--- config.mk ---
export PLATFORM = asap7
export DESIGN_NAME = demux_8bit_1x4_reg
export DESIGN_NICKNAME = d
export VERILOG_FILES = /design/src/rtl/demux_8bit_1x4_reg.sv
export SDC_FILE = /design/constraint.sdc
export NUM_CORES = 1
export LEC_CHECK = 0
export ABC_AREA = 1
export BUFFER_PORTS_ARGS = -buffer_cell BUFx3_ASAP7_75t_R
export CORE_ASPECT_RATIO = 1.1
export CORE_MARGIN = 1.2
export CORE_UTILIZATION = 55
export CORNER = BC
export CTS_CLUSTER_SIZE = 12
export DETAILED_ROUTE_END_ITERATION = 6
export GPL_TIMING_DRIVEN = 0
export PLACE_DENSITY = 0.88
export REMOVE_ABC_BUFFERS = 1
export SLEW_MARGIN = 10
export SYNTH_ARGS = -nofsm -noshare
export SYNTH_HDL_FRONTEND = slang
export SYNTH_SLANG_ARGS = --single-unit
--- constraint.sdc ---
# times in ps, capacitances in fF
create_clock -name clk -period 260 [get_ports clk]
set_clock_uncertainty 20 [all_clocks]
set_input_delay 13 -clock clk [delete_from_list [all_inputs] [get_ports clk]]
set_output_delay 13 -clock clk [all_outputs]
set_load 1 [all_outputs]
--- src/rtl/demux_8bit_1x4_reg.sv ---
// Registered 1-to-4 demultiplexer with valid/ready handshaking and one holding register per channel.
// Optional per-channel transfer counters are enabled by defining DEMUX_8BIT_XFER_CNT_EN.
module demux_8bit_1x4_reg #(
    parameter int DATA_W = 8,
    parameter int CNT_W  = 16
) (
    input  logic                clk,
    input  logic                rst_n,
    input  logic [DATA_W-1:0]   in_data,
    input  logic [1:0]          in_sel,
    input  logic                in_valid,
    output logic                in_ready,
    output logic [4*DATA_W-1:0] out_data,
    output logic [3:0]          out_valid,
    input  logic [3:0]          out_ready,
    output logic                busy
`ifdef DEMUX_8BIT_XFER_CNT_EN
    ,
    output logic [4*CNT_W-1:0]  xfer_cnt
`endif
);

    localparam logic ST_EMPTY = 1'b0;
    localparam logic ST_FULL  = 1'b1;

    logic [3:0]        state;
    logic [3:0]        load;
    logic [3:0]        drain;
    logic              accept;
    logic [DATA_W-1:0] data_q [4];

    // Only the selected channel's ready bit reaches in_ready, so a stalled
    // consumer cannot hold off words bound elsewhere.
    assign in_ready = (state[in_sel] == ST_EMPTY) || out_ready[in_sel];
    assign accept   = in_valid && in_ready;

    always_comb begin
        // NOTE: every signal written here gets a default first so no latch is inferred.
        load  = '0;
        drain = '0;
        for (int k = 0; k < 4; k++) begin
            load[k]  = accept && (in_sel == 2'(k));
            drain[k] = (state[k] == ST_FULL) && out_ready[k];
        end
    end

    // NOTE: sequential state uses non-blocking assignments so all flops see pre-edge values.
    always_ff @(posedge clk or negedge rst_n) begin
        if (!rst_n) begin
            state <= {4{ST_EMPTY}};
        end else begin
            for (int k = 0; k < 4; k++) begin
                case (state[k])
                    ST_EMPTY: if (load[k])  state[k] <= ST_FULL;
                    ST_FULL:  if (drain[k] && !load[k]) state[k] <= ST_EMPTY;
                    default:  state[k] <= ST_EMPTY;
                endcase
            end
        end
    end

    // NOTE: the holding registers are reset because out_data must read zero after reset;
    // they are otherwise written only on a load and keep their value after draining.
    always_ff @(posedge clk or negedge rst_n) begin
        if (!rst_n) begin
            for (int k = 0; k < 4; k++) data_q[k] <= '0;
        end else begin
            for (int k = 0; k < 4; k++) begin
                if (load[k]) data_q[k] <= in_data;
            end
        end
    end

    for (genvar g = 0; g < 4; g++) begin : g_out
        assign out_data[g*DATA_W +: DATA_W] = data_q[g];
        assign out_valid[g]                 = (state[g] == ST_FULL);
    end

    assign busy = |state;

`ifdef DEMUX_8BIT_XFER_CNT_EN
    logic [CNT_W-1:0] cnt_q [4];

    // Counters saturate at all-ones instead of wrapping.
    always_ff @(posedge clk or negedge rst_n) begin
        if (!rst_n) begin
            for (int k = 0; k < 4; k++) cnt_q[k] <= '0;
        end else begin
            for (int k = 0; k < 4; k++) begin
                if (drain[k] && (cnt_q[k] != '1)) cnt_q[k] <= cnt_q[k] + 1'b1;
            end
        end
    end

    for (genvar g = 0; g < 4; g++) begin : g_cnt
        assign xfer_cnt[g*CNT_W +: CNT_W] = cnt_q[g];
    end
`endif

endmodule

==> flow_summary.yaml, run 1 <==
grt:
  grt_max_degree: 37
  grt_remaining_overflow: 0
  grt_first_pass_wirelength_mm: 1.111
  grt_pass1_vias: 2354
  track_usage_pct: 8.243
routing:
  drt_pass1_iterations: 4
  drc: 0
  initialDrtViolationCount: 38
  wl_per_cell_um: 1.642
  wl_m2_um: 231
  m4_length_um: 77
  drt-vias-per-instance: 5.842
  dr_total_vias: 2483
  ant_nets: 0
  wl_m3_um: 371
  wirelength_um: 698
synth:
  ys_seq_area_share_pct: 39.34
  syn_area_um2: 34.69
  synth.distinct_cells: 20
  syn_inst: 235
  yosysWarnings: 1
  synth_seq_cells: 36
  avgSynthCellArea_um2: 0.1476
sta:
  period_share_pct: 96.72
  rsz0062_at_grt: "no"
  hold_viol: 4
  min_period_ps: 251.5
  slew-limit-headroom_pct: 53.62
  max_freq_ghz: 3.976
  worst_slew_pin_slew_ps: 148.4
  slew_viol_final: 0
  setup_viol: 0
  hold_ws_ps: -0.8333
  timing.final.ws_setup_ps: 8.521
critical_path:
  required_ps: 266
  cpMostUsedCell: "OAI21x1"
  crit_path_end_kind: "flip-flop"
  path_class: "flip-flop to flip-flop"
  path_cells: "INVx1 -> NAND2x1 -> AOI21x1 -> NOR2x1 -> OAI21x1 -> OAI21x1 -> NAND2x2"
  cp_top_family: "compound AO/OA/AOI/OAI gates"
  worst_setup_path_start_kind: "flip-flop"
  cp_max_fo: 18
  cpPeakStageDelay_ps: 71
  critPathSlowestCell: "OAI21x1"
  cp.arrival_ps: 257
  crit_buf_inv: 1
finish:
  final_layout_size_suffix_gt1_share_pct: 40.00
  syn2layout_area_growth_pct: 32.16
  mostFrequentLayoutCells: "BUFx3, BUFx2, INVx1"
  nNetsFinal: 381
  final_common_cell: "BUFx3"
  utilization_pct: 75.40
  final_cell_count_no_fill: 425
  antenna_cells: 0
power_and_ir_drop:
  p_leak_uw: 0.02286
  max-vdd-ir-drop_uv: 3451
  power.density_nw_per_um2: 14380
  p_total_uw: 659.2
job:
  max_cap_viol_count: 0
cts:
  clk_latency_ps: 39
  clkSinkCount: 36
  h-tree-depth: 2
  clock_path_buffers: 2
  cts_buffers: 5
  cts_tree: "done"
  clk_pin_slew_ps: 27
  root_buffer: "BUFx2"
placement:
  dp_hpwl_um: 472.7
  place_ws_ps: -37.67
  dp.cells: 369
  io_buffers: 54
  gp_congestion: 0.5124
floorplan:
  num_rows: 30
  die_h_um: 10.73
  io_pins: 55
  core-area_um2: 60.80
  die_w_um: 9.971
  die-area_um2: 107.0
  initial_utilization_pct: 57.05
min_path:
  hp-class: "input pin to asynchronous set/reset pin"
outcome:
  violations: "negative hold slack"
  status: "finished, violations left"
-- flip-flops by register name, indices dropped and copies added (netlist names) --
register	flops
out_data	32
out_valid	4
-- timing repair --
action / CTS / global route
pin swaps: 1 / 2
setup endpoints to repair: 36 / 14
endpoints found under the hold margin: 72 / 8
cloned: 1 / 0
hold buffers: 41 / 4
setup buffers: 0 / 2
gates resized for setup: 0 / 0
-- worst min-delay path, delay by kind of cell --
family | cells | cell delay, ps
buffers and inverters | 4 | 75
-- per-stage QoR --
stage | instance area, um^2 | TNS, ps
final | 45.84 | 0
after global routing | 45.84 | 0
after CTS | 45.31 | 0
after detailed placement | 41.47 | -1192
after global placement | 40.97 | -1178
after floorplan | 34.50 | -443.3
-- final timing paths --
kind,cells after the start,startpoint,endpoint,slack [ps]
hold / removal,4,rst_n,out_data[0],-0.8
setup / recovery,7,out_valid[1],out_data[18],9
min in group clk,5,in_data[6],out_data[6],-0.2
hold reg to reg,3,out_data[25],out_data[25],26
max in group asynchronous,4,rst_n,out_data[9],185
setup reg to reg,7,out_valid[1],out_data[18],9
-- per-layer routing --
metal,GRT usage (%),up-vias,share of wire [%]
M1,-,946,-
M2,17.26,1354,33
M3,17.82,158,53
M4,3.033,25,11
M5,1.800,0,2.6
M6,0,0,0
M7,0,-,0
-- power breakdown --
part | internal [uW] | leakage (uW) | switching [uW]
Sequential | 220 | 0.00406 | 14.4
Clock | 58.8 | 0.000538 | 72.7
Combinational | 132 | 0.0183 | 162
-- synth_stat cells (all sizes together) --
library cell | count | area share, %
OR4 | 1 | 0.29
NAND2 | 41 | 15
AOI21 | 5 | 1.7
DFFASRHQN | 36 | 39
AND2 | 2 | 0.67
INV | 48 | 6.3
TIEHI | 1 | 0.13
OAI21 | 37 | 12
NAND3 | 32 | 15
OAI22 | 4 | 1.7
BUF | 17 | 5.0
NOR2 | 11 | 2.9
-- area by class of cell --
cell class                 instances  area (um^2)
tap                               60        1.750
sequential                        36        13.65
fill                             277        14.96
clock buffer                       7       0.6707
clock inverter                     1      0.07290
tie                               36        1.575
timing repair buffer             103        8.733
multi-input combinational        134        17.19
inverter                          48        2.202
-- kinds of logic after synthesis --
logic type,Yosys count,synth area share (%)
buffers and inverters,65,11.31
flip-flops,36,39.34
other,1,0.1261
AND/OR/NAND/NOR,87,33.42
AO/OA/AOI/OAI,46,15.80
Power figures use the tool's default switching activity.
==> run 2: changes to the inputs <==
--- a/config.mk
+++ b/config.mk
@@ -7,7 +7,7 @@
 export LEC_CHECK = 0
 export ABC_AREA = 1
 export BUFFER_PORTS_ARGS = -buffer_cell BUFx3_ASAP7_75t_R
-export CORE_ASPECT_RATIO = 1.1
+export CORE_ASPECT_RATIO = 1.5
 export CORE_MARGIN = 1.2
 export CORE_UTILIZATION = 55
 export CORNER = BC
@@ -20,3 +20,4 @@
 export SYNTH_ARGS = -nofsm -noshare
 export SYNTH_HDL_FRONTEND = slang
 export SYNTH_SLANG_ARGS = --single-unit
+export TNS_END_PERCENT = 1
==> run 2 against run 1 <==
Against the previous run:
- register-to-register slack barely moved
- critical endpoint is now out_data[21]
- final cell count rose by 1.6%
- the run now ends clean
- clock-buffer cell count did not move
- critical path type unchanged
==> flow_summary.yaml, run 2 (synthesized netlist as in run 1, its figures left out) <==
min_path:
  hold_path_end: "out_data[2]"
  min_path_cells: 5
  hp-class: "input pin to flip-flop"
  worstHoldStart: "in_data[2]"
critical_path:
  cp_max_fo: 18
  r2r-start: "out_valid[1]"
  path_class: "flip-flop to flip-flop"
  worst_r2r_path_depth: 7
  r2r-end: "out_data[21]"
  ff2ff_setup_slack_ps: 7
  required_ps: 266
  crit_path_end_kind: "flip-flop"
  cp.arrival_ps: 259
  worst_setup_path_start_kind: "flip-flop"
finish:
  n_fill_cell: 276
  antenna_cells: 0
  final_common_cell: "BUFx3"
  largest_reg_flops: 32
  syn2layout_area_growth_pct: 32.32
  final_layout_size_suffix_gt1_share_pct: 39.50
  mostFrequentLayoutCells: "BUFx3, BUFx2, INVx1"
  nNetsFinal: 378
floorplan:
  die_h_um: 12.13
  die_w_um: 8.884
  core-area_um2: 60.73
  num_rows: 35
  die-area_um2: 107.7
  io_pins: 55
  initial_utilization_pct: 57.12
sta:
  max_freq_ghz: 3.957
  slew-limit-headroom_pct: 52.70
  setup_viol: 0
  finalSetupTns_ps: 0
  hold_viol: 0
  rsz0062_at_grt: "no"
  worst_slew_pin_slew_ps: 151.4
  period_share_pct: 97.20
  slew_viol_final: 0
  min_period_ps: 252.7
cts:
  cts_buffers: 5
  clk_latency_ps: 39
  h-tree-depth: 2
  root_buffer: "BUFx2"
  clkSinkCount: 36
  cts_resized: 0
  cts_tree: "done"
  clock_path_buffers: 2
  clk_pin_slew_ps: 27
routing:
  wirelength_um: 707
  wl_per_cell_um: 1.637
  dr_total_vias: 2474
  drc: 0
  drt-vias-per-instance: 5.727
  initialDrtViolationCount: 47
  drt_pass1_iterations: 2
  ant_nets: 0
grt:
  grt_max_degree: 37
  grt_remaining_overflow: 0
  grt_pass1_vias: 2447
  grt_first_pass_wirelength_mm: 1.150
  track_usage_pct: 8.370
placement:
  dp_hpwl_um: 487.4
  gp_congestion: 0.4918
  io_buffers: 54
power_and_ir_drop:
  p_total_uw: 660.3
  p_leak_uw: 0.02275
  max-vdd-ir-drop_uv: 3228
  power.density_nw_per_um2: 14390
outcome:
  status: "complete, no violations"
job:
  max_cap_viol_count: 0
==> run 2: changes by cell type in the layout (fill, tap and decap cells not counted) <==
cell   before  now
BUFx3      55   54
BUFx2      51   49
==> run 2: layout make-up <==
| cell class | instances | area [um^2] | area share [%] |
|---|---|---|---|
| repair buffers | 100 | 8.500 | 18.52 |
| well taps | 70 | 2.041 | 4.447 |
| tie cells | 36 | 1.575 | 3.431 |
| clock inverters | 1 | 0.07290 | 0.1588 |
| flip-flops and latches | 36 | 13.65 | 29.73 |
| inverters | 48 | 2.202 | 4.797 |
| clock buffers | 7 | 0.6707 | 1.461 |
| multi-input cells | 134 | 17.19 | 37.45 |
==> run 2: power breakdown <==
part | leakage [uW] | switching (uW) | total, uW | internal [uW]
Combinational | 0.0182 | 163 | 293 | 131
Sequential | 0.00406 | 14.4 | 234 | 220
Clock | 0.000538 | 74.1 | 133 | 58.9
Total | 0.0228 | 251 | 660 | 409
==> run 2: worst max path at each step <==
stage / start / endpoint / slack [ps]
2_1_floorplan: out_valid[2] / out_data[0] / -15
4_1_cts: out_valid[1] / out_data[21] / 13
5_1_grt: out_valid[1] / out_data[22] / 1
6_report: out_valid[1] / out_data[21] / 7
3_3_place_gp: in_sel[0] / out_data[21] / -40
3_5_place_dp: out_valid[3] / out_data[8] / -37
==> run 2: repair_timing <==
item                                    4_1_cts  5_1_grt
hold buffers                                 41        2
endpoints found under the setup margin       36        0
hold endpoints to repair                     72        2
setup buffers                                 0        0
==> run 2: worst max-delay path, stage by stage (launching register included) <==
cell,delay (ps)
DFFASRHQNx1,55
INVx1,19
NAND2x1,10
AOI21x1,10
NOR2x1,16
OAI21x1,67
OAI21x1,21
NAND2x2,14
==> run 2: layer usage <==
metal,share of wire [%],up-vias,wire length (um),global-route usage (%)
M5,4.7,0,33,3.299
M7,0,-,0,0
M3,56,144,398,18.74
M4,8.2,36,58,1.959
M2,31,1354,217,16.44
M1,-,940,-,-
M6,0,0,0,0
==> run 2: through the flow <==
| step | utilization (%) | setup WS (ps) | hold slack (ps) | cells | area [um^2] |
|---|---|---|---|---|---|
| 2_1_floorplan | - | -15.41 | -23.90 | 253 | 34.50 |
| 3_3_place_gp | 67.95 | -39.93 | -0.1148 | 377 | 41.26 |
| 3_5_place_dp | 69.00 | -37.03 | 0.03357 | 380 | 41.90 |
| 4_1_cts | 75.34 | 12.84 | 0.03952 | 430 | 45.75 |
| 5_1_grt | 75.58 | 1.118 | 0.5690 | 432 | 45.90 |
| 6_report | 75.58 | 7.292 | 0.3121 | 432 | 45.90 |
==> run 3: changes to the inputs <==
--- a/config.mk
+++ b/config.mk
@@ -9,14 +9,13 @@
 export BUFFER_PORTS_ARGS = -buffer_cell BUFx3_ASAP7_75t_R
 export CORE_ASPECT_RATIO = 1.5
 export CORE_MARGIN = 1.2
-export CORE_UTILIZATION = 55
+export CORE_UTILIZATION = 50
 export CORNER = BC
-export CTS_CLUSTER_SIZE = 12
 export DETAILED_ROUTE_END_ITERATION = 6
 export GPL_TIMING_DRIVEN = 0
-export PLACE_DENSITY = 0.88
+export PLACE_DENSITY = 0.85
 export REMOVE_ABC_BUFFERS = 1
-export SLEW_MARGIN = 10
+export SLEW_MARGIN = 20
 export SYNTH_ARGS = -nofsm -noshare
 export SYNTH_HDL_FRONTEND = slang
 export SYNTH_SLANG_ARGS = --single-unit
==> constraint.sdc (replaced) <==
# times in ps, capacitances in fF
create_clock -name clk -period 210 [get_ports clk]
set_clock_uncertainty 20 [all_clocks]
set_input_delay 10.5 -clock clk [delete_from_list [all_inputs] [get_ports clk]]
set_output_delay 10.5 -clock clk [all_outputs]
set_load 1 [all_outputs]
==> run 3 against run 2 <==
Against the previous run:
- total power is 25% higher
- clock-buffer cell count stayed put
- global-route usage is 0.67 points lower
- via count is 1.7% higher
- design area is 3.8% higher
- combinational power is 31% higher
- register-to-register slack hardly changed
- clock power is 17% higher
- flip-flop and latch count stayed put
- the run now ends with negative hold slack unresolved
- final cell count is 4.6% higher
==> flow_summary.yaml, run 3 (synthesized netlist as in run 1, its figures left out) <==
floorplan:
  die-area_um2: 115.9
  die_h_um: 12.60
  io_pins: 55
  core-area_um2: 67.43
  die_w_um: 9.200
  num_rows: 37
  initial_utilization_pct: 51.44
sta:
  hold_viol: 2
  period_share_pct: 96.80
  timing.final.ws_setup_ps: 6.711
  max_freq_ghz: 4.919
  rsz0062_at_grt: "no"
  hold_ws_ps: -1.076
  slew_viol_final: 0
  slew-limit-headroom_pct: 59.55
  setup_viol: 0
  min_period_ps: 203.3
  worst_slew_pin_slew_ps: 129.5
power_and_ir_drop:
  power.density_nw_per_um2: 17350
  max-vdd-ir-drop_uv: 3662
  p_total_uw: 826.7
  p_leak_uw: 0.02408
routing:
  drc: 0
  dr_total_vias: 2517
  wl_per_cell_um: 1.586
  wirelength_um: 717
  initialDrtViolationCount: 34
  ant_nets: 0
  drt_pass1_iterations: 4
  drt-vias-per-instance: 5.569
finish:
  largest_reg_flops: 32
  antenna_cells: 0
  syn2layout_area_growth_pct: 37.33
  final_common_cell: "BUFx3"
  n_fill_cell: 302
  mostFrequentLayoutCells: "BUFx3, BUFx2, INVx1"
  nNetsFinal: 395
  final_layout_size_suffix_gt1_share_pct: 42.86
  final_cell_count_no_fill: 452
outcome:
  status: "finished, violations left"
  violations: "negative hold slack"
placement:
  io_buffers: 54
  place_ws_ps: -31.10
  dp.cells: 386
  gp_congestion: 0.4960
  dp_hpwl_um: 510.8
critical_path:
  cp.arrival_ps: 210
  required_ps: 216
  worst_setup_path_start_kind: "flip-flop"
  cp_top_family: "flip-flops"
  cp_max_fo: 9
  path_cells: "NOR2x2 -> OAI21x1 -> NAND2x1 -> AOI21x1 -> BUFx3 -> BUFx6f -> NAND3x1 -> NAND2x2"
  cpPeakStageDelay_ps: 57
  crit_path_end_kind: "flip-flop"
  path_class: "flip-flop to flip-flop"
  critPathSlowestCell: "DFFASRHQNx1"
  crit_buf_inv: 2
job:
  max_cap_viol_count: 0
cts:
  clk_latency_ps: 39
  h-tree-depth: 2
  clock_path_buffers: 2
  clk_pin_slew_ps: 24
  clkSinkCount: 36
  cts_buffers: 5
  cts_tree: "done"
  root_buffer: "BUFx2"
grt:
  grt_max_degree: 37
  grt_remaining_overflow: 0
  track_usage_pct: 7.698
  grt_first_pass_wirelength_mm: 1.164
  grt_pass1_vias: 2426
min_path:
  hp-class: "input pin to asynchronous set/reset pin"
## run 3: changes by cell type in the layout (fill, tap and decap cells not counted)
cell,delta
BUFx10,+2
BUFx12,-1
BUFx2,+2
BUFx3,+12
BUFx4f,+1
BUFx6f,+2
INVx1,-2
INVx2,+2
INVx3,-1
OAI21x1,-1
## run 3: timing repair
item                                    in CTS  in global routing
pin swaps                                    5                  1
endpoints found under the hold margin       72                  0
setup buffers                                1                 13
gates resized for setup                      1                  3
endpoints found under the setup margin      34                 35
hold buffers                                45                  0
## run 3: worst paths after layout
check                             start      endpoint  slack (ps)  cells past startpoint
min reg2reg                out_data[28]  out_data[28]          27                      3
min in group clk           out_ready[3]  out_valid[3]           2                      6
min                               rst_n  out_data[18]          -1                      4
max reg2reg                out_valid[2]   out_data[4]           7                      8
max in group asynchronous         rst_n  out_data[29]         136                      4
max                        out_valid[2]   out_data[4]           7                      8
## run 3: through the flow
stage,hold WS [ps],TNS [ps],instance area (um^2),util (%)
floorplan,-26.40,-2200,34.50,-
global placement,-2.466,-2916,41.38,61.36
detailed placement,-2.341,-970.1,42.22,62.62
CTS,0.7302,-436.5,46.38,68.78
global route,1.195,0,47.63,70.64
finish,-1.076,0,47.63,70.64
## run 3: cell type report
cell class                 count  area, um^2  share of cell area, %
clock buffer                   7      0.6707                  1.408
sequential                    36       13.65                  28.65
timing repair buffer         118       10.28                  21.58
tie                           36       1.575                  3.306
inverter                      48       2.231                  4.683
tap                           74       2.158                  4.530
multi-input combinational    133       17.07                  35.84
## run 3: report_power, final
part	total [uW]	internal, uW	switching, uW
Combinational	383	177	205
Clock	155	70.2	84.4
Sequential	289	272	17.3
## run 3: worst min-delay path, cell delays in order
cell,delay [ps]
BUFx2,10
BUFx2,11
BUFx3,11
BUFx2,45
## run 3: metal layers
metal  up-vias  GRT usage [%]  share of wire [%]  wire length, um
M1         971              -                  -                -
M2        1374          14.40                 31              222
M3         130          17.64                 58              415
M4          42          2.037                6.7               48
M5           0          3.062                4.0               29
M6           0              0                  0                0
M7           -              0                  0                0
